### config.mk
export PLATFORM = asap7
export DESIGN_NAME = pipe_stage_chain_flat
export DESIGN_NICKNAME = d
export VERILOG_FILES = /design/src/rtl/pipe_pkg.sv /design/src/rtl/pipe_stage_chain_if.sv /design/src/rtl/pipe_stage.sv /design/src/rtl/pipe_stage_chain.sv /design/src/flat_wrapper.sv
export SDC_FILE = /design/constraint.sdc
export NUM_CORES = 1
export LEC_CHECK = 0
export BUFFER_PORTS_ARGS = -buffer_cell BUFx2_ASAP7_75t_R
export CAP_MARGIN = 20
export CORE_ASPECT_RATIO = 0.9
export CORE_UTILIZATION = 35
export CORNER = WC
export CTS_BUF_LIST = BUFx4_ASAP7_75t_R
export CTS_CLUSTER_DIAMETER = 25
export DETAILED_ROUTE_END_ITERATION = 6
export GPL_TIMING_DRIVEN = 0
export PLACE_DENSITY = 0.56
export REMOVE_ABC_BUFFERS = 1
export SYNTH_ARGS = -nofsm -noshare
export SYNTH_HDL_FRONTEND = slang
export SYNTH_SLANG_ARGS = --single-unit
### constraint.sdc
# times in ps, capacitances in fF
create_clock -name clk -period 580 [get_ports clk]
set_input_delay 29 -clock clk [delete_from_list [all_inputs] [get_ports clk]]
set_output_delay 29 -clock clk [all_outputs]
set_load 2 [all_outputs]
### src/rtl/pipe_pkg.sv
// Shared constants and stall-mode encoding for the pipe_stage_chain slice.
//   DEF_WIDTH / DEF_STAGES / DEF_COMPACT : default parameter values
//   stall_mode_e                         : freeze vs. bubble-collapsing stall mode
package pipe_pkg;

  localparam int unsigned DEF_WIDTH   = 64;
  localparam int unsigned DEF_STAGES  = 4;
  localparam int unsigned DEF_COMPACT = 0;

  typedef enum logic {
    STALL_FREEZE  = 1'b0,
    STALL_COMPACT = 1'b1
  } stall_mode_e;

endpackage

### src/rtl/pipe_stage_chain_if.sv
// Producer/consumer handshake bundle for pipe_stage_chain.
//   in_valid/in_data/in_ready    : producer side, entering stage 0
//   out_valid/out_data/out_ready : consumer side, leaving the oldest stage
//   slave modport  : the pipeline itself
//   master modport : the environment driving and draining it
interface pipe_stage_chain_if
  import pipe_pkg::*;
#(
  parameter int unsigned WIDTH = DEF_WIDTH
);

  logic             in_valid;
  logic [WIDTH-1:0] in_data;
  logic             in_ready;
  logic             out_valid;
  logic [WIDTH-1:0] out_data;
  logic             out_ready;

  modport master (
    output in_valid, in_data, out_ready,
    input  in_ready, out_valid, out_data
  );

  modport slave (
    input  in_valid, in_data, out_ready,
    output in_ready, out_valid, out_data
  );

endinterface

### src/rtl/pipe_stage.sv
// One pipeline slot: a valid bit plus a WIDTH-bit payload register.
//   clk, rst  : clock, synchronous active-low reset (clears valid and data)
//   load_i    : slot is not held and takes its upstream contents this edge
//   bubble_i  : upstream is holding; load an empty slot, keep old data
//   clear_i   : flush kill; forces valid low, wins over load
//   valid_i   : upstream valid bit
//   data_i    : upstream payload
//   valid_o   : registered valid bit
//   data_o    : registered payload
//   valid_d_o : next-state valid bit, used for registered occupancy
module pipe_stage
  import pipe_pkg::*;
#(
  parameter int unsigned WIDTH = DEF_WIDTH
) (
  input  logic             clk,
  input  logic             rst,
  input  logic             load_i,
  input  logic             bubble_i,
  input  logic             clear_i,
  input  logic             valid_i,
  input  logic [WIDTH-1:0] data_i,
  output logic             valid_o,
  output logic [WIDTH-1:0] data_o,
  output logic             valid_d_o
);

  logic             valid_q, valid_d;
  logic [WIDTH-1:0] data_q, data_d;

  // Next-state: hold by default, load or bubble when released, kill last.
  always_comb begin
    valid_d = valid_q;
    data_d  = data_q;
    if (load_i) begin
      if (bubble_i) begin
        valid_d = 1'b0;
      end else begin
        valid_d = valid_i;
        data_d  = data_i;
      end
    end
    if (clear_i) begin
      valid_d = 1'b0;
    end
  end

  always_ff @(posedge clk) begin
    if (!rst) begin
      valid_q <= 1'b0;
      data_q  <= '0;
    end else begin
      valid_q <= valid_d;
      data_q  <= data_d;
    end
  end

  assign valid_o   = valid_q;
  assign data_o    = data_q;
  assign valid_d_o = valid_d;

endmodule

### src/rtl/pipe_stage_chain.sv
// Linear valid/data pipeline with per-stage stall and flush controls.
// Stage 0 is youngest, stage STAGES-1 oldest and drives the output.
//   clk, rst    : clock, synchronous active-low reset
//   bus         : in_* / out_* handshake (slave modport)
//   stall_req   : bit k asks stage k to hold
//   flush       : bit k kills stages 0..k at the next edge
//   stage_valid : per-stage valid bits
//   stage_data  : per-stage payloads, stage k at [k*WIDTH +: WIDTH]
//   occupancy   : registered count of valid stages
// COMPACT=0 freezes everything upstream of a hold; COMPACT=1 lets empty
// stages keep absorbing so bubbles collapse out of the chain.
module pipe_stage_chain
  import pipe_pkg::*;
#(
  parameter  int unsigned WIDTH   = DEF_WIDTH,
  parameter  int unsigned STAGES  = DEF_STAGES,
  parameter  int unsigned COMPACT = DEF_COMPACT,
  localparam int unsigned OCC_W   = $clog2(STAGES + 1)
) (
  input  logic                    clk,
  input  logic                    rst,
  pipe_stage_chain_if.slave       bus,
  input  logic [STAGES-1:0]       stall_req,
  input  logic [STAGES-1:0]       flush,
  output logic [STAGES-1:0]       stage_valid,
  output logic [STAGES*WIDTH-1:0] stage_data,
  output logic [OCC_W-1:0]        occupancy
);

  localparam stall_mode_e MODE = (COMPACT != 0) ? STALL_COMPACT : STALL_FREEZE;

  logic [STAGES-1:0] hold_c;
  logic [STAGES-1:0] kill_c;
  logic [STAGES-1:0] valid_d;
  logic [WIDTH-1:0]  data_w [STAGES];
  logic [OCC_W-1:0]  occupancy_q, occupancy_d;

  // Hold propagates from the output back toward stage 0.
  always_comb begin
    hold_c = '0;
    hold_c[STAGES-1] = stall_req[STAGES-1] | (stage_valid[STAGES-1] & ~bus.out_ready);
    for (int k = int'(STAGES) - 2; k >= 0; k--) begin
      if (MODE == STALL_COMPACT) begin
        hold_c[k] = stage_valid[k] & (stall_req[k] | hold_c[k+1]);
      end else begin
        hold_c[k] = stall_req[k] | hold_c[k+1];
      end
    end
  end

  // Stage k dies if any flush bit at or above k is set, so the highest bit wins.
  always_comb begin
    kill_c = '0;
    kill_c[STAGES-1] = flush[STAGES-1];
    for (int k = int'(STAGES) - 2; k >= 0; k--) begin
      kill_c[k] = flush[k] | kill_c[k+1];
    end
  end

  assign bus.in_ready  = rst & ~hold_c[0] & ~(|flush);
  assign bus.out_valid = stage_valid[STAGES-1] & ~stall_req[STAGES-1] & ~flush[STAGES-1];
  assign bus.out_data  = data_w[STAGES-1];

  for (genvar k = 0; k < STAGES; k++) begin : g_stage
    logic             ld_valid;
    logic [WIDTH-1:0] ld_data;
    logic             ld_bubble;

    if (k == 0) begin : g_head
      assign ld_valid  = bus.in_valid & bus.in_ready;
      assign ld_data   = bus.in_data;
      assign ld_bubble = 1'b0;
    end else begin : g_body
      assign ld_valid  = stage_valid[k-1];
      assign ld_data   = data_w[k-1];
      assign ld_bubble = hold_c[k-1];
    end

    pipe_stage #(
      .WIDTH (WIDTH)
    ) u_stage (
      .clk       (clk),
      .rst       (rst),
      .load_i    (~hold_c[k]),
      .bubble_i  (ld_bubble),
      .clear_i   (kill_c[k]),
      .valid_i   (ld_valid),
      .data_i    (ld_data),
      .valid_o   (stage_valid[k]),
      .data_o    (data_w[k]),
      .valid_d_o (valid_d[k])
    );

    assign stage_data[k*WIDTH +: WIDTH] = data_w[k];
  end

  // Popcount of next-state valids so occupancy tracks stage_valid each cycle.
  always_comb begin
    occupancy_d = '0;
    for (int k = 0; k < int'(STAGES); k++) begin
      occupancy_d = occupancy_d + OCC_W'(valid_d[k]);
    end
  end

  always_ff @(posedge clk) begin
    if (!rst) begin
      occupancy_q <= '0;
    end else begin
      occupancy_q <= occupancy_d;
    end
  end

  assign occupancy = occupancy_q;

endmodule
### src/flat_wrapper.sv
// flat-port wrapper written by rule: the top's interface ports become plain ports
module pipe_stage_chain_flat import pipe_pkg::*;
#(
  parameter  int unsigned WIDTH   = DEF_WIDTH,
  parameter  int unsigned STAGES  = DEF_STAGES,
  parameter  int unsigned COMPACT = DEF_COMPACT,
  localparam int unsigned OCC_W   = $clog2(STAGES + 1)
)
  (clk, rst, stall_req, flush, stage_valid, stage_data, occupancy, bus_in_valid, bus_in_data, bus_out_ready, bus_in_ready, bus_out_valid, bus_out_data);
  pipe_stage_chain_if #(.WIDTH(WIDTH)) bus_i ();
  input  logic clk;
  input  logic rst;
  input  logic [STAGES-1:0] stall_req;
  input  logic [STAGES-1:0] flush;
  output logic [STAGES-1:0] stage_valid;
  output logic [STAGES*WIDTH-1:0] stage_data;
  output logic [OCC_W-1:0] occupancy;
  input wire logic [$bits(bus_i.in_valid)-1:0] bus_in_valid;
  input wire logic [$bits(bus_i.in_data)-1:0] bus_in_data;
  input wire logic [$bits(bus_i.out_ready)-1:0] bus_out_ready;
  output wire logic [$bits(bus_i.in_ready)-1:0] bus_in_ready;
  output wire logic [$bits(bus_i.out_valid)-1:0] bus_out_valid;
  output wire logic [$bits(bus_i.out_data)-1:0] bus_out_data;
  assign bus_i.in_valid = bus_in_valid;
  assign bus_i.in_data = bus_in_data;
  assign bus_i.out_ready = bus_out_ready;
  assign bus_in_ready = bus_i.in_ready;
  assign bus_out_valid = bus_i.out_valid;
  assign bus_out_data = bus_i.out_data;
  pipe_stage_chain #(.WIDTH(WIDTH), .STAGES(STAGES), .COMPACT(COMPACT)) u_core (.clk(clk), .rst(rst), .bus(bus_i), .stall_req(stall_req), .flush(flush), .stage_valid(stage_valid), .stage_data(stage_data), .occupancy(occupancy));
endmodule
### asap7_excerpts/config.mk
# From asap7/config.mk (excerpt)
# The design's config.mk overrides what is set with ?=.
export DONT_USE_CELLS          = *x1p*_ASAP7* *xp*_ASAP7*
export DONT_USE_CELLS          += SDF* ICG*
export IO_PLACER_H             ?= M4
export IO_PLACER_V             ?= M5
export PLACE_DENSITY ?= 0.60
export MIN_ROUTING_LAYER       ?= M2
export MIN_CLK_ROUTING_LAYER   ?= M4
export MAX_ROUTING_LAYER       ?= M7
### asap7_excerpts/tech.lef
# From asap7/lef/asap7_tech_1x_201209.lef (excerpt)
LAYER M1
  TYPE ROUTING ;
  DIRECTION VERTICAL ;
  PITCH 0.036 ;
  WIDTH 0.018 ;
END M1
LAYER M2
  TYPE ROUTING ;
  DIRECTION HORIZONTAL ;
  WIDTH 0.018 ;
  PITCH 0.045 0.036 ;
END M2
LAYER M3
  TYPE ROUTING ;
  DIRECTION VERTICAL ;
  PITCH 0.036 ;
  WIDTH 0.018 ;
END M3
LAYER M4
  TYPE ROUTING ;
  DIRECTION HORIZONTAL ;
  PITCH 0.048 ;
  WIDTH 0.024 ;
END M4
LAYER M5
  TYPE ROUTING ;
  DIRECTION VERTICAL ;
  PITCH 0.048 ;
  WIDTH 0.024 ;
END M5
LAYER M6
  TYPE ROUTING ;
  DIRECTION HORIZONTAL ;
  PITCH 0.064 ;
  WIDTH 0.032 ;
END M6
LAYER M7
  TYPE ROUTING ;
  DIRECTION VERTICAL ;
  PITCH 0.064 ;
  WIDTH 0.032 ;
  TYPE ROUTING ;
  DIRECTION VERTICAL ;
END M7
# From asap7/lef/asap7sc7p5t_28_R_1x_220121a.lef (excerpt)
SITE asap7sc7p5t
  CLASS CORE ;
  SIZE 0.054 BY 0.270 ;
END asap7sc7p5t
### asap7_excerpts/setRC.tcl
# From asap7/setRC.tcl (excerpt)
# kohm/um and fF/um, for estimates until the routed wires are extracted.
set_layer_rc -layer M2 -resistance 4.62311E-02 -capacitance 1.84542E-01
set_layer_rc -layer M3 -resistance 3.63251E-02 -capacitance 1.53955E-01
set_layer_rc -layer M4 -resistance 2.03083E-02 -capacitance 1.89434E-01
set_layer_rc -layer M5 -resistance 1.93005E-02 -capacitance 1.71593E-01
set_layer_rc -layer M6 -resistance 1.18619E-02 -capacitance 1.76146E-01
set_layer_rc -layer M7 -resistance 1.25311E-02 -capacitance 1.47030E-01
set_wire_rc -signal -resistance 3.23151E-02 -capacitance 1.73323E-01
set_wire_rc -clock -resistance 5.13971E-02 -capacitance 1.44549E-01
### asap7_excerpts/cells.lib
/* Excerpt of the cell library that the flow read, with its values unchanged. Cells: for some kinds
   of gate, the type with the most instances after synthesis of run 1. Some cells of the worst setup
   path after layout of run 1 are included. Some of that path's arcs have their delay table, in
   full. The other tables are samples, cut to their first index points. Units and nominal
   conditions, the same in each file, are given once. Other cells, attributes and tables are
   omitted. */
/* asap7/lib/NLDM/asap7sc7p5t_AO_RVT_SS_nldm_211120.lib.gz */
library (asap7sc7p5t_AO_RVT_SS_nldm_211120) {
  delay_model : table_lookup;
  capacitive_load_unit (1,ff);
  leakage_power_unit : "1pW";
  time_unit : "1ps";
  voltage_unit : "1V";
  nom_temperature : 100;
  nom_voltage : 0.63;
  operating_conditions (PVT_0P63V_100C) {
    process : 1;
    temperature : 100;
    voltage : 0.63;
  }
  lu_table_template (delay_template_7x7_x1) {
    variable_1 : input_net_transition;
    variable_2 : total_output_net_capacitance;
  }
  cell (AOI21x1_ASAP7_75t_R) {
    area : 0.11664;
    pin (Y) {
      direction : output;
      function : "(!A1 * !B) + (!A2 * !B)";
      max_capacitance : 23.04;
      timing () {
        related_pin : "A2";
        timing_sense : negative_unate;
        timing_type : combinational;
        cell_rise (delay_template_7x7_x1) {
          index_1 ("5, 10, 20, 40, 80, 160, 320");
          index_2 ("0.36, 0.72, 1.44, 2.88, 5.76, 11.52, 23.04");
          values ( \
            "12.5109, 14.838, 19.4455, 28.5967, 46.8341, 83.2848, 156.095", \
            "13.9075, 16.2542, 20.8773, 30.0598, 48.3105, 84.7338, 157.555", \
            "16.424, 18.8221, 23.4439, 32.6812, 50.951, 87.3792, 160.26", \
            "19.9613, 22.8421, 28.1972, 37.7186, 55.9967, 92.5412, 165.263", \
            "24.6821, 28.2825, 34.9589, 46.445, 66.3129, 102.806, 175.137", \
            "30.551, 35.4307, 43.721, 58.2718, 82.5245, 122.307, 196.061", \
            "38.846, 44.9548, 55.9164, 74.4732, 104.993, 154.73, 236.706" \
          );
        }
      }
    }
    pin (A1) {
      direction : input;
      capacitance : 1.02945;
    }
    pin (A2) {
      direction : input;
      capacitance : 0.885352;
    }
    pin (B) {
      direction : input;
      capacitance : 1.06635;
    }
  }
}
/* asap7/lib/NLDM/asap7sc7p5t_INVBUF_RVT_SS_nldm_220122.lib.gz */
library (asap7sc7p5t_INVBUF_RVT_SS_nldm_211120) {
  lu_table_template (delay_template_7x7_x1) {
    variable_1 : input_net_transition;
    variable_2 : total_output_net_capacitance;
  }
  cell (BUFx2_ASAP7_75t_R) {
    area : 0.0729;
    leakage_power () {
      value : 1885.9;
    }
    pin (Y) {
      direction : output;
      function : "A";
      max_capacitance : 92.16;
      timing () {
        related_pin : "A";
        timing_sense : positive_unate;
        timing_type : combinational;
        cell_fall (delay_template_7x7_x1) {
          index_1 ("5, 10, 20, 40, 80, 160, 320");
          index_2 ("1.44, 2.88, 5.76, 11.52, 23.04, 46.08, 92.16");
          values ( \
            "27.6902, 32.3373, 40.2369, 54.6986, 82.7959, 138.678, 250.223", \
            "29.3422, 33.9744, 41.8852, 56.3616, 84.4575, 140.361, 251.908", \
            "32.9584, 37.607, 45.5072, 60.0092, 88.1342, 144.035, 255.588", \
            "39.9892, 44.6455, 52.5143, 66.8659, 94.9252, 150.788, 262.339", \
            "51.0861, 56.051, 64.2226, 78.8034, 106.827, 162.144, 273.686", \
            "65.5947, 71.0918, 79.6918, 94.6481, 122.853, 178.479, 288.892", \
            "84.2326, 90.3932, 99.7744, 115.247, 143.56, 199.475, 310.949" \
          );
        }
      }
    }
    pin (A) {
      direction : input;
      capacitance : 0.5065;
    }
  }
  cell (INVx1_ASAP7_75t_R) {
    area : 0.04374;
    leakage_power () {
      value : 707.158;
    }
    pin (Y) {
      direction : output;
      function : "!A";
      max_capacitance : 46.08;
    }
    pin (A) {
      direction : input;
      capacitance : 0.578766;
    }
  }
}
/* asap7/lib/NLDM/asap7sc7p5t_OA_RVT_SS_nldm_211120.lib.gz */
library (asap7sc7p5t_OA_RVT_SS_nldm_211120) {
  power_lut_template (power_template_7x7_x1) {
    variable_1 : input_transition_time;
    variable_2 : total_output_net_capacitance;
  }
  cell (OA211x2_ASAP7_75t_R) {
    area : 0.11664;
    leakage_power () {
      value : 2244.72;
    }
    pin (Y) {
      direction : output;
      function : "(A1 * B * C) + (A2 * B * C)";
      max_capacitance : 92.16;
      internal_power () {
        related_pin : "C";
        when : "(!A1 * A2 * B)";
        rise_power (power_template_7x7_x1) {
          index_1 ("5, 10");
          index_2 ("1.44, 2.88, 5.76");
          values ( \
            "0.144204, 0.147983, 0.153356", \
            "0.143526, 0.147316, 0.152739" \
          );
        }
      }
    }
    pin (A1) {
      direction : input;
      capacitance : 0.452518;
    }
    pin (A2) {
      direction : input;
      capacitance : 0.481403;
    }
    pin (B) {
      direction : input;
      capacitance : 0.364942;
    }
    pin (C) {
      direction : input;
      capacitance : 0.375156;
    }
  }
}
/* asap7/lib/NLDM/asap7sc7p5t_SEQ_RVT_SS_nldm_220123.lib */
library (asap7sc7p5t_SEQ_RVT_SS_nldm_220123) {
  power_lut_template (passive_power_template_7x1) {
    variable_1 : input_transition_time;
  }
  cell (DFFHQNx1_ASAP7_75t_R) {
    area : 0.2916;
    leakage_power () {
      value : 3148.24;
    }
    pin (QN) {
      direction : output;
      function : "IQN";
      max_capacitance : 46.08;
    }
    pin (CLK) {
      direction : input;
      capacitance : 0.446638;
      internal_power () {
        when : "(!D * !QN)";
        fall_power (passive_power_template_7x1) {
          index_1 ("5, 10, 20");
          values ( \
            "0.451302, 0.449199, 0.445102" \
          );
        }
      }
    }
    pin (D) {
      direction : input;
      capacitance : 0.524726;
    }
    ff (IQN,IQNN) {
      clocked_on : "CLK";
      next_state : "!D";
    }
  }
}
/* asap7/lib/NLDM/asap7sc7p5t_SIMPLE_RVT_SS_nldm_211120.lib.gz */
library (asap7sc7p5t_SIMPLE_RVT_SS_nldm_211120) {
  lu_table_template (delay_template_7x7_x1) {
    variable_1 : input_net_transition;
    variable_2 : total_output_net_capacitance;
  }
  cell (OR2x2_ASAP7_75t_R) {
    area : 0.08748;
    pin (Y) {
      direction : output;
      function : "(A) + (B)";
      max_capacitance : 92.16;
      timing () {
        related_pin : "B";
        timing_sense : positive_unate;
        timing_type : combinational;
        cell_fall (delay_template_7x7_x1) {
          index_1 ("5, 10, 20, 40, 80, 160, 320");
          index_2 ("1.44, 2.88, 5.76, 11.52, 23.04, 46.08, 92.16");
          values ( \
            "34.7275, 39.9326, 48.5445, 63.5951, 92.0088, 148.013, 259.644", \
            "35.9717, 41.1937, 49.8034, 64.8681, 93.2879, 149.302, 260.933", \
            "38.7949, 44.0292, 52.6406, 67.7275, 96.1593, 152.161, 263.814", \
            "45.0362, 50.2291, 58.7949, 73.7992, 102.232, 158.231, 269.898", \
            "54.9314, 60.3567, 69.2034, 84.3822, 112.741, 168.696, 280.325", \
            "68.0099, 73.7412, 82.8681, 98.4139, 127.151, 182.829, 294.345", \
            "84.452, 90.7767, 100.509, 116.217, 145.016, 201.208, 313.146" \
          );
        }
      }
    }
    pin (A) {
      direction : input;
      capacitance : 0.473034;
    }
    pin (B) {
      direction : input;
      capacitance : 0.486821;
    }
  }
}
======== After elaboration in Yosys (flattened, before gate mapping) ========
Cells that the tools add are included.
W data, S select, Z words.
operators by class
  add/subtract/negate cells ............... 3
  multipliers ............................. 0
  divide/modulo/power cells ............... 0
  magnitude comparators ................... 0
  equal/unequal tests ..................... 0
  shift-type cells ........................ 0
  mux-type cells .......................... 11
  bitwise gates (word level) .............. 21
  reduce and logical (&&, ||, !) cells .... 4
operator list
  cell               count
  $mux W1            11
  $not A1 Y1         8
  $or A1 B1 Y1       7
  $add A3 B1 Y3      2
  $and A1 B1 Y1      6
  $reduce_and A2 Y1  3
  $reduce_or A4 Y1   1
  $add A1 B1 Y2      1
storage, ports and cells
  register bits after elaboration ......... 263
  bits in latches ......................... 0
  RAM bits ................................ 0
  bits in read-only memories .............. 0
  input bits .............................. 76
  logic and storage cells ................. 48
  memories kept ........................... 0

======== Logic depth before layout (Yosys ltp) ========
Gate-level depths: netlist of run 1.
  depth after elaboration ................. 15
  mapped depth ............................ 11
  gate-level depth less buffers ........... 8

======== By module ========
A second synthesis of run 1 with hierarchy kept.
unflattened totals
  cell total of the unflattened synthesis .. 1,534
  area, all modules ....................... 197.107 um^2
by module, submodules not included
  module            times used  cells each  area an instance (um^2)  seq. area each (um^2)
  pipe_stage        4           357         47.123                   18.954
  pipe_stage_chain  1           106         8.617                    0.875

======== Worst setup path before layout of run 1 ========
OpenSTA, ideal clock, no wires.
  path kind ............................... reg2reg
  start ................................... reg u_core.g_stage[3].u_stage.valid_q
  end ..................................... reg u_core.occupancy_q[1] (netlist: u_core.occupancy[1])
  setup time .............................. 30.0 ps
  data arrival time ....................... 506.7 ps
  data required time ...................... 550.0 ps
  setup slack ............................. 43.4 ps
  stages on the path, launching flop included .. 12
  path buffers ............................ 3
  clock period less this slack ............ 536.6 ps
  cells stage by stage .................... DFFHQNx1 OR2x2 AND4x1 BUFx2 BUFx3 BUFx2 OA22x2 AO21x1 FAx1 OR2x2 AO211x2 OAI21x1
between the ends
  longest elaborated chain between the ends .. 14
ends and longest elaborated chain
  element                      RTL line                 text
  from (decl)                  pipe_stage.sv:28         logic valid_q, valid_d;
  from (signal assigned)       pipe_stage.sv:53         valid_q <= valid_d;
  $and A1 B1 Y1                pipe_stage_chain.sv:41   hold_c[STAGES-1] = stall_req[STAGES-1] | (stage_valid[STAGES-1] & ~bus.out_ready);
  $or A1 B1 Y1                 pipe_stage_chain.sv:41
  $or A1 B1 Y1 (3 in series)   pipe_stage_chain.sv:46   hold_c[k] = stall_req[k] | hold_c[k+1];
  $not A1 Y1                   pipe_stage_chain.sv:60   assign bus.in_ready = rst & ~hold_c[0] & ~(|flush);
  $and A1 B1 Y1 (2 in series)  pipe_stage_chain.sv:60
  $and A1 B1 Y1                pipe_stage_chain.sv:70   assign ld_valid = bus.in_valid & bus.in_ready;
  $mux W1                      pipe_stage.sv:35         if (load_i) begin
  $mux W1                      pipe_stage.sv:43         if (clear_i) begin
  $add A1 B1 Y2                pipe_stage_chain.sv:101  occupancy_d = occupancy_d + OCC_W'(valid_d[k]);
  $add A3 B1 Y3                pipe_stage_chain.sv:101
  $add A3 B1 Y3 (*)            pipe_stage_chain.sv:101
  to (signal assigned)         pipe_stage_chain.sv:109  occupancy_q <= occupancy_d;
  to (decl)                    pipe_stage_chain.sv:36   logic [OCC_W-1:0] occupancy_q, occupancy_d;
Mark *: on every way between the ends. The rest lies on a longest branch, timed or not.
A chain may end at the register's enable or synchronous reset.

======== Worst setup path in the final report of run 1 ========
Ends and elaborated chain as after synthesis.

======== The excerpt's cells in the synthesized netlist of run 1 ========
cells by type
  library cell                   count  total area (um^2)
  BUFx2                          373    27.192
  INVx1                          271    11.854
  DFFHQNx1                       263    76.691
  OA211x2                        257    29.976
  OR2x2                          70     6.124
  AOI21x1                        2      0.233
  types not in the excerpt (17)  268    24.553
  all cells                      1,504  176.622

======== Cell delays on the worst setup path of the routed design of run 1 ========
Loads are pin plus wire capacitance. Wire resistance can move a delay away from a plain table lookup.
start of the path
  path kind ............................... reg2reg
  clock arrival at the launching flip-flop .. 145.3 ps
arc by arc
  library cell  timing arc  transitions   wire delay to the input (ps)  slew at the input (ps)  fanout  load (fF)  cell delay (ps)  output arrival (ps)
  DFFHQNx1      CLK to QN   rise to rise  0.0                           26.6                    2       1.65       86.0             231.3
  NOR2x1        A to Y      rise to fall  0.1                           41.9                    2       2.32       33.5             265.0
  BUFx6f        A to Y      fall to fall  0.2                           36.0                    10      9.62       40.4             305.5
  BUFx6f        A to Y      fall to fall  0.4                           26.0                    10      9.30       36.6             342.5
  OR5x1         D to Y      fall to fall  1.2                           25.5                    2       1.46       80.7             424.4
  BUFx2         A to Y      fall to fall  0.1                           34.2                    2       2.05       39.9             464.4
  AOI21x1       A2 to Y     fall to rise  0.1                           18.3                    3       2.12       27.3             491.8
  AO21x1        B to Y      rise to rise  0.2                           42.4                    1       1.59       37.1             529.1
  FAx1          CI to CON   rise to fall  0.1                           29.5                    2       1.54       35.5             564.7
  OR2x2         B to Y      fall to fall  0.1                           48.5                    1       1.08       45.8             610.7
  AO211x2       C to Y      fall to fall  0.1                           16.2                    1       0.61       34.2             645.0
  BUFx2         A to Y      fall to fall  0.1                           12.5                    1       1.27       29.6             674.7
  OAI21x1       B to Y      fall to rise  0.1                           13.9                    1       0.68       11.1             685.9
at the end point
  data arrival time ....................... 685.9 ps
  data required time ...................... 704.3 ps
  setup slack ............................. 18.4 ps

==> impl_metrics.py, run 1 <==
metrics = {
    "global_route": {
        "grt_pass1_vias": 12019,
        "grt_util_all_layers_pct": 8.25,
        "grt_pass1_wl_um": 6330,
        "overflow": 0,
        "grt_start_max_net_pins": 106,
    },
    "placement": {
        "place_area_sq_um": 189,
        "place_inst": 1707,
        "hpwl_um": 2990,
        "globalplace.congestion": 0.552,
        "io_buffers": 404,
    },
    "synthesis": {
        "async_flop_share_pct": 0,
        "synth_commonest_cells": "BUFx2, INVx1, DFFHQNx1",
        "synthMostInstantiatedCell": "BUFx2",
        "ys_types": 23,
        "synth_warnings": 1,
        "synth_area_leader_cell": "DFFHQNx1",
        "ys_seq_area_share_pct": 43.4,
        "ys.flop_type": "DFFHQNx1",
        "yosys-top-cells-area": "DFFHQNx1, OA211x2, BUFx2, INVx1, NAND2x1",
        "synthesis.area_sq_um": 177,
        "syn_avg_cell_area_sq_um": 0.117,
        "ys_ff_latch": 263,
        "synthCells": 1504,
        "synth_top_area_share_pct": 43.4,
    },
    "floorplanning": {
        "start_util_pct": 35.5,
        "rows": 78,
        "die_width_um": 25.7,
        "die-area_sq_um": 599,
        "die-height_um": 23.3,
        "io_pins": 405,
        "coreArea_sq_um": 498,
    },
    "sta": {
        "fin_setup_tns_ps": 0,
        "maxSlewViolCount": 0,
        "rsz0062_at_grt": "false",
        "finClkSkew_ps": 10.4,
        "max_slew_margin_pct": 28.3,
        "finalSetupViolations": 0,
        "tightest_slew_ps": 230,
        "hold_viol": 0,
        "period_share_pct": 96.8,
        "min_period_ps": 562,
        "max_clock_freq_mhz": 1780,
        "holdWs_ps": 16.1,
    },
    "worst_setup_path": {
        "end_kind": "flop",
        "slowest_delay_ps": 86,
        "worst_path_max_delay_cell": "DFFHQNx1",
        "reg2reg_depth": 12,
        "cp-start-kind": "flop",
        "path_delay_family": "simple AND/OR/NAND/NOR gates",
        "critPathRequiredTime_ps": 704,
        "cp_num_cells": 12,
        "cp_data_arrival_time_ps": 686,
        "path_buf_inv": 4,
        "path_class": "flop to flop",
        "worstPathCellList": "NOR2x1, BUFx6f, BUFx6f, OR5x1, BUFx2, AOI21x1, AO21x1, FAx1, OR2x2, AO211x2, BUFx2, OAI21x1",
        "cp_max_fo": 10,
    },
    "detailed_routing": {
        "wl_m3_um": 1830,
        "via_count": 13051,
        "drt-total-wl_um": 4200,
        "vias_per_cell": 6.46,
        "wl_m2_um": 1650,
        "routedWlPerCell_um": 2.08,
        "ant_nets": 0,
        "detail_route.first_pass.iterations": 4,
        "drc": 0,
        "dr_wl_m4_um": 494,
        "drt-initial-drc-count": 298,
    },
    "cells_and_area": {
        "final_util_pct": 43.0,
        "final_cell_area_sq_um": 214,
        "n_antenna_cell": 0,
        "drive_above_1_share_pct": 59.7,
        "fin_nets": 1907,
        "fin_cells": 2020,
        "syn_to_final_growth_pct": 21.3,
    },
    "clocking": {
        "clkLatencyLatePin_ps": 145,
        "cts_sinks": 263,
        "cts.path.max_buffers": 3,
        "path_clk_slew_ps": 27,
        "htree_levels": 2,
        "numCtsBuffers": 49,
        "cts_tree": "built",
        "cts-root-buf": "BUFx4",
    },
    "power_and_ir_drop": {
        "ir_drop_mv": 1.41,
        "leakagePower_nw": 3180,
        "powerDensity_nw_per_um2": 4380,
    },
    "worst_hold_path": {
        "hold_path_class": "input port to flop",
        "whs_path_depth": 5,
    },
    "outcome": {
        "status": "complete, no violations",
    },
    "flow_run": {
        "cap_violations": 0,
    },
}
path summary, 6_finish.rpt:
check / to / start / slack (ps)
worst max-delay path: u_core.occupancy[1]$_SDFF_PN0_ / u_core.g_stage[3].u_stage.valid_o$_SDFF_PN0_ / 18
worst min-delay path: u_core.g_stage[1].u_stage.data_o[31]$_SDFFE_PN0P_ / stall_req[0] / 16
worst max register to register: u_core.occupancy[1]$_SDFF_PN0_ / u_core.g_stage[3].u_stage.valid_o$_SDFF_PN0_ / 18
worst min register to register: u_core.g_stage[1].u_stage.data_o[34]$_SDFFE_PN0P_ / u_core.g_stage[0].u_stage.data_o[34]$_SDFFE_PN0N_ / 115
timing repair:
| action | in CTS | in global routing |
|---|---|---|
| resized for setup | 1 | 0 |
| setup buffers | 2 | 1 |
| setup endpoints to repair | 2 | 1 |
| pin swaps | 1 | 1 |
| hold endpoints to repair | 112 | 13 |
| hold buffers | 212 | 13 |
cell families (layout without fill, tap and decap cells):
family | count (synthesis) | after routing | share of synthesized area [%]
fa+ha+maj | 1 | 1 | 0.116
flops | 263 | 263 | 43.4
compound gates | 268 | 268 | 17.8
buf+inv | 688 | 1048 | 24.5
simple gates | 284 | 284 | 14.1
where the power goes:
part	switching [mW]	internal (mW)
logic	0.0662	0.0717
clock network	0.158	0.184
registers	0.00750	0.447
total	0.231	0.703
area by class of cell:
type / count / area, sq um
Clock buffer: 76 / 7.76
Inverter: 271 / 11.9
Multi-Input combinational cell: 553 / 56.6
Timing Repair Buffer: 692 / 56.1
Fill cell: 2348 / 284
Tap cell: 156 / 4.55
Clock inverter: 9 / 0.539
Sequential cell: 263 / 76.7
per-stage QoR:
| step | power [mW] | worst slack (ps) |
|---|---|---|
| detailed placement | 0.595 | -41.2 |
| global route | 0.970 | 1.50 |
| CTS | 0.944 | 10.6 |
| floorplan | 0.548 | -805 |
| global placement | 0.607 | -1109 |
| finish | 0.938 | 18.4 |
layer usage:
metal  GRT usage, %  part of all wire (%)  vias to the layer above
M1                -                     -                     5119
M2             18.2                    39                     6791
M3             15.4                    44                      860
M4             4.14                    12                      279
M5             2.91                   5.3                        2
M6                0                     0                        0
M7                0                     0                        -
flip-flops by register name (all words and copies together) (netlist names):
name	count
u_core.g_stage.u_stage.data_o	256
u_core.g_stage.u_stage.valid_o	4
u_core.occupancy	3
placed cells by master (no fill, tap or decap), drive strengths merged, types with 3 or more instances in the layout:
master	n
AND2	3
AND4	3
NOR2	3
DFFHQN	263
OR2	70
NAND2	131
OR3	68
AND3	3
OA211	257
INV	280
BUF	768
worst reg2reg max path, stage by stage (launching register included):
cell and delay, ps:
DFFHQNx1 86, NOR2x1 34, BUFx6f 41, BUFx6f 37, OR5x1 82, BUFx2 40, AOI21x1 27, AO21x1 37
FAx1 36, OR2x2 46, AO211x2 34, BUFx2 30, OAI21x1 11
No activity file was read; power rests on OpenSTA's default activity.
==> run 2, diff against run 1 <==
--- a/config.mk
+++ b/config.mk
@@ -7,7 +7,7 @@
 export LEC_CHECK = 0
 export BUFFER_PORTS_ARGS = -buffer_cell BUFx2_ASAP7_75t_R
 export CAP_MARGIN = 20
-export CORE_ASPECT_RATIO = 0.9
+export CORE_ASPECT_RATIO = 1.5
 export CORE_UTILIZATION = 35
 export CORNER = WC
 export CTS_BUF_LIST = BUFx4_ASAP7_75t_R
==> constraint.sdc (replaced) <==
# times in ps, capacitances in fF
create_clock -name clk -period 700 [get_ports clk]
set_input_delay 35 -clock clk [delete_from_list [all_inputs] [get_ports clk]]
set_output_delay 35 -clock clk [all_outputs]
set_load 2 [all_outputs]
==> impl_metrics.py, run 2 (synthesized netlist as in run 1, its figures left out) <==
metrics = {
    "outcome": {
        "status": "complete, no violations",
    },
    "cells_and_area": {
        "largest_register_ffs": 256,
        "final_cell_mix": "BUFx2, INVx1, DFFHQNx1",
        "fin_cells": 1993,
        "n_antenna_cell": 0,
        "syn_to_final_growth_pct": 18.6,
        "layout_commonest_cell": "BUFx2",
        "fillCellCount": 2408,
        "drive_above_1_share_pct": 58.0,
        "fin_nets": 1848,
        "final_cell_area_sq_um": 210,
        "regArea_sq_um": 76.7,
        "multi_input_area_sq_um": 56.6,
    },
    "sta": {
        "min_period_ps": 597,
        "tightest_slew_ps": 167,
        "hold_viol": 0,
        "rsz0062_at_grt": "false",
        "finalSetupViolations": 0,
        "finClkSkew_ps": 11.7,
        "period_share_pct": 85.3,
        "max_slew_margin_pct": 47.9,
        "maxSlewViolCount": 0,
        "max_clock_freq_mhz": 1670,
    },
    "detailed_routing": {
        "via_count": 12682,
        "ant_nets": 0,
        "wl_m2_um": 1510,
        "drt-total-wl_um": 4150,
        "dr_wl_m4_um": 473,
        "detail_route.first_pass.iterations": 3,
        "drt-initial-drc-count": 168,
        "routedWlPerCell_um": 2.08,
        "wl_m3_um": 1930,
        "vias_per_cell": 6.36,
        "drc": 0,
    },
    "floorplanning": {
        "rows": 101,
        "io_pins": 405,
        "die-height_um": 29.5,
        "die-area_sq_um": 600,
        "coreArea_sq_um": 499,
        "start_util_pct": 35.4,
        "die_width_um": 20.3,
    },
    "worst_setup_path": {
        "slowest_delay_ps": 103,
        "critPathRequiredTime_ps": 819,
        "path_class": "flop to flop",
        "worst_path_max_delay_cell": "DFFHQNx1",
        "cp_max_fo": 12,
        "end_kind": "flop",
        "cp_common_cell": "BUFx6f",
        "cp-start-kind": "flop",
        "worstPathCellList": "OR2x2, AND4x1, BUFx6f, BUFx6f, BUFx6f, BUFx6f, BUFx6f, BUFx6f, OA211x2, BUFx2",
        "cp_data_arrival_time_ps": 716,
    },
    "placement": {
        "io_buffers": 404,
        "globalplace.congestion": 0.542,
        "hpwl_um": 2960,
        "place_area_sq_um": 190,
        "place_inst": 1749,
    },
    "clocking": {
        "cts_sinks": 263,
        "postCtsSetupBuffers": 0,
        "htree_levels": 2,
        "cts-root-buf": "BUFx4",
        "cts.path.max_buffers": 3,
        "path_clk_slew_ps": 26,
        "cts_tree": "built",
        "clkLatencyLatePin_ps": 144,
        "numCtsBuffers": 46,
    },
    "power_and_ir_drop": {
        "pwr-share-seq_pct": 50.7,
        "combinationalPowerShare_pct": 15.4,
        "totalPowerFinal_mw": 0.744,
        "pwr-share-clk_pct": 33.8,
        "powerDensity_nw_per_um2": 3550,
        "switching_share_pct": 24.5,
        "switchingPower_mw": 0.182,
        "p_int_mw": 0.558,
        "leakagePower_nw": 3060,
        "ir_drop_mv": 1.37,
    },
    "global_route": {
        "overflow": 0,
        "grt_pass1_wl_um": 6270,
        "grt_util_all_layers_pct": 8.08,
        "grt_start_max_net_pins": 103,
        "grt_pass1_vias": 11962,
    },
    "worst_hold_path": {
        "hold_path_class": "input port to flop",
    },
    "flow_run": {
        "cap_violations": 0,
    },
}
[run 2: cell types whose count changed in the layout (fill, tap and decap cells not counted)]
| cell | before | now |
|---|---|---|
| BUFx4 | 76 | 65 |
| BUFx6f | 52 | 48 |
| BUFx2 | 631 | 579 |
| OR4x2 | 1 | 0 |
| OR4x1 | 1 | 2 |
| BUFx12f | 5 | 1 |
| BUFx12 | 0 | 3 |
| INVx2 | 8 | 2 |
| BUFx10 | 1 | 2 |
[run 2: cell type report]
cell class              count  share of cell area, %
inverters                 271                   5.66
clock inverters             3                 0.0905
flip-flops and latches    263                   36.6
repair buffers            636                   24.6
multi-input cells         553                   27.0
clock buffers              65                   3.17
well taps                 202                   2.81
[run 2: timing repair]
action                                 4_1_cts  5_1_grt
hold buffers                               163       13
gates resized for setup                      0        0
endpoints found under the hold margin       96       13
[run 2: final timing paths]
check	start	endpoint	slack [ps]	cells after the start
worst max-delay path	u_core.g_stage[3].u_stage.valid_o$_SDFF_PN0_	u_core.g_stage[0].u_stage.data_o[32]$_SDFFE_PN0N_	103	10
worst min-delay path	bus_in_data[21]	u_core.g_stage[0].u_stage.data_o[21]$_SDFFE_PN0N_	17	5
worst max register to register	u_core.g_stage[3].u_stage.valid_o$_SDFF_PN0_	u_core.g_stage[0].u_stage.data_o[32]$_SDFFE_PN0N_	103	10
worst min register to register	u_core.g_stage[1].u_stage.data_o[9]$_SDFFE_PN0P_	u_core.g_stage[2].u_stage.data_o[9]$_SDFFE_PN0P_	113	2
[run 2: stage by stage]
stage | setup TNS [ps] | setup slack, ps | utilization, % | hold WS [ps]
finish | 0 | 103 | 42.0 | 16.9
global route | 0 | 87.8 | 42.0 | 0.223
CTS | 0 | 108 | 41.8 | 2.42
detailed placement | 0 | 133 | 38.0 | 93.5
global placement | -149391 | -972 | 36.2 | 92.6
floorplan | -90632 | -685 | - | 38.3
[run 2: layer usage]
metal / part of all wire (%) / GRT usage, % / vias to the layer above
M1: - / - / 4987
M2: 36 / 16.4 / 6674
M3: 46 / 16.4 / 772
M4: 11 / 3.82 / 249
M5: 5.7 / 3.01 / 0
M6: 0 / 0 / 0
M7: 0 / 0 / -
[run 2: critical path, delay by kind of cell (launching register included)]
family	cells	cell delay [ps]
buffers and inverters	7	263
flip-flops	1	103
AND/OR/NAND/NOR	2	155
AO/OA/AOI/OAI	1	41
[run 2: power groups by stage]
stage	Sequential, mW	Clock [mW]	Combinational (mW)
2_1_floorplan	0.389	0	0.0656
3_3_place_gp	0.390	0	0.114
3_5_place_dp	0.390	0	0.103
4_1_cts	0.377	0.258	0.115
5_1_grt	0.378	0.271	0.121
6_report	0.377	0.251	0.115
==> run 3, diff against run 2 <==
--- a/config.mk
+++ b/config.mk
@@ -8,6 +8,7 @@
 export BUFFER_PORTS_ARGS = -buffer_cell BUFx2_ASAP7_75t_R
 export CAP_MARGIN = 20
 export CORE_ASPECT_RATIO = 1.5
+export CORE_MARGIN = 0.5
 export CORE_UTILIZATION = 35
 export CORNER = WC
 export CTS_BUF_LIST = BUFx4_ASAP7_75t_R
==> constraint.sdc (replaced) <==
# times in ps, capacitances in fF
create_clock -name clk -period 660 [get_ports clk]
set_input_delay 33 -clock clk [delete_from_list [all_inputs] [get_ports clk]]
set_output_delay 33 -clock clk [all_outputs]
set_load 2 [all_outputs]
==> impl_metrics.py, run 3 (synthesized netlist as in run 1, its figures left out) <==
metrics = {
    "outcome": {
        "status": "complete, no violations",
    },
    "worst_setup_path": {
        "path_delay_family": "buffers and inverters",
        "critPathRequiredTime_ps": 791,
        "cp-start-kind": "flop",
        "cp_common_cell": "BUFx6f",
        "path_buf_inv": 8,
        "end_kind": "flop",
        "slowest_delay_ps": 103,
        "worst_path_max_delay_cell": "DFFHQNx1",
        "worstPathCellList": "OR2x2, AND3x1, BUFx6f, BUFx6f, BUFx6f, BUFx6f, BUFx6f, BUFx6f, BUFx6f, BUFx6f, NAND2x1, OA211x2",
        "cp_max_fo": 10,
        "cp_data_arrival_time_ps": 762,
        "path_class": "flop to flop",
    },
    "sta": {
        "period_share_pct": 95.6,
        "max_clock_freq_mhz": 1580,
        "tightest_slew_ps": 182,
        "setup_ws_ps": 28.7,
        "rsz0062_at_grt": "false",
        "min_period_ps": 631,
        "finClkSkew_ps": 9.61,
        "max_slew_margin_pct": 43.2,
        "hold_viol": 0,
        "maxSlewViolCount": 0,
        "fin_setup_tns_ps": 0,
        "finalSetupViolations": 0,
    },
    "detailed_routing": {
        "detail_route.first_pass.iterations": 4,
        "vias_per_cell": 6.29,
        "drc": 0,
        "drt-total-wl_um": 3960,
        "routedWlPerCell_um": 1.95,
        "drt-initial-drc-count": 286,
        "ant_nets": 0,
        "via_count": 12796,
    },
    "cells_and_area": {
        "layout_commonest_cell": "BUFx2",
        "n_antenna_cell": 0,
        "regArea_sq_um": 76.7,
        "multi_input_area_sq_um": 56.6,
        "largest_register_ffs": 256,
        "final_util_pct": 42.7,
        "drive_above_1_share_pct": 59.0,
        "fin_nets": 1883,
        "fillCellCount": 2427,
        "final_cell_mix": "BUFx2, INVx1, DFFHQNx1",
        "syn_to_final_growth_pct": 20.3,
    },
    "floorplanning": {
        "start_util_pct": 35.5,
        "die_width_um": 19.3,
        "io_pins": 405,
        "rows": 101,
        "die-height_um": 28.5,
        "coreArea_sq_um": 498,
        "die-area_sq_um": 551,
    },
    "clocking": {
        "cts-root-buf": "BUFx4",
        "path_clk_slew_ps": 28,
        "numCtsBuffers": 46,
        "cts_sinks": 263,
        "cts.path.max_buffers": 3,
        "postCtsSetupBuffers": 0,
        "cts_tree": "built",
        "htree_levels": 2,
        "clkLatencyLatePin_ps": 144,
    },
    "power_and_ir_drop": {
        "powerDensity_nw_per_um2": 3720,
        "leakagePower_nw": 3110,
        "ir_drop_mv": 1.31,
    },
    "flow_run": {
        "cap_violations": 0,
    },
    "placement": {
        "io_buffers": 404,
        "dp_slack_ps": 41.3,
        "globalplace.congestion": 0.561,
        "hpwl_um": 2780,
    },
    "global_route": {
        "overflow": 0,
        "grt_util_all_layers_pct": 8.40,
        "grt_pass1_vias": 12014,
        "grt_start_max_net_pins": 103,
        "grt_pass1_wl_um": 6000,
    },
    "worst_hold_path": {
        "hold_path_class": "input port to flop",
    },
}
## run 3: cell types whose count changed in the layout (fill, tap and decap cells not counted), sizes merged
| cell | change |
|---|---|
| BUF | +30 |
| INV | +12 |
## run 3: metrics by stage
stage	hold WS (ps)	area (sq um)	total power, mW	std cells
CTS	0.254	210	0.795	2002
global route	0.323	213	0.817	2035
detailed placement	88.5	190	0.522	1749
floorplan	36.3	145	0.482	1087
global placement	87.4	181	0.533	1693
finish	11.6	213	0.790	2035
## run 3: worst register-to-register path: stages, from the launching register on
cell and delay, ps:
DFFHQNx1 103, OR2x2 56, AND3x1 90, BUFx6f 56, BUFx6f 34, BUFx6f 35, BUFx6f 38, BUFx6f 37
BUFx6f 35, BUFx6f 34, BUFx6f 36, NAND2x1 16, OA211x2 52
## run 3: area by class of cell
class	instances	share of cell area, %
tap	202	2.77
multi-input combinational	553	26.7
inverter	271	5.58
clock buffer	60	2.88
clock inverter	15	0.432
timing repair buffer	671	25.6
sequential	263	36.1
## run 3: repair_timing
| action | CTS | global route |
|---|---|---|
| gates resized for setup | 0 | 1 |
| hold buffers | 178 | 33 |
| endpoints found under the setup margin | 0 | 2 |
| hold endpoints to repair | 121 | 34 |
## run 3: path summary, 6_finish.rpt
kind                                                      from                                           endpoint  slack, ps  depth (start not counted)
min                                              bus_out_ready                     u_core.occupancy[0]$_SDFF_PN0_         12                          6
min reg2reg  u_core.g_stage[1].u_stage.data_o[20]$_SDFFE_PN0P_  u_core.g_stage[2].u_stage.data_o[20]$_SDFFE_PN0P_        114                          2
max reg2reg       u_core.g_stage[3].u_stage.valid_o$_SDFF_PN0_  u_core.g_stage[2].u_stage.data_o[26]$_SDFFE_PN0P_         29                         12
max               u_core.g_stage[3].u_stage.valid_o$_SDFF_PN0_  u_core.g_stage[2].u_stage.data_o[26]$_SDFFE_PN0P_         29                         12
## run 3: layer usage
metal	share of wire (%)	wire, um	global-route usage (%)	vias to the layer above
M3	49	1930	17.5	811
M7	0	0	0	-
M2	37	1450	17.7	6668
M1	-	-	-	5064
M4	9.8	389	2.87	253
M5	4.8	190	2.85	0
M6	0	0	0	0
## run 3: where the power goes
group | switching [mW] | internal (mW) | total [mW]
Combinational | 0.0584 | 0.0636 | 0.124
Sequential | 0.00664 | 0.393 | 0.400
Clock | 0.134 | 0.131 | 0.265
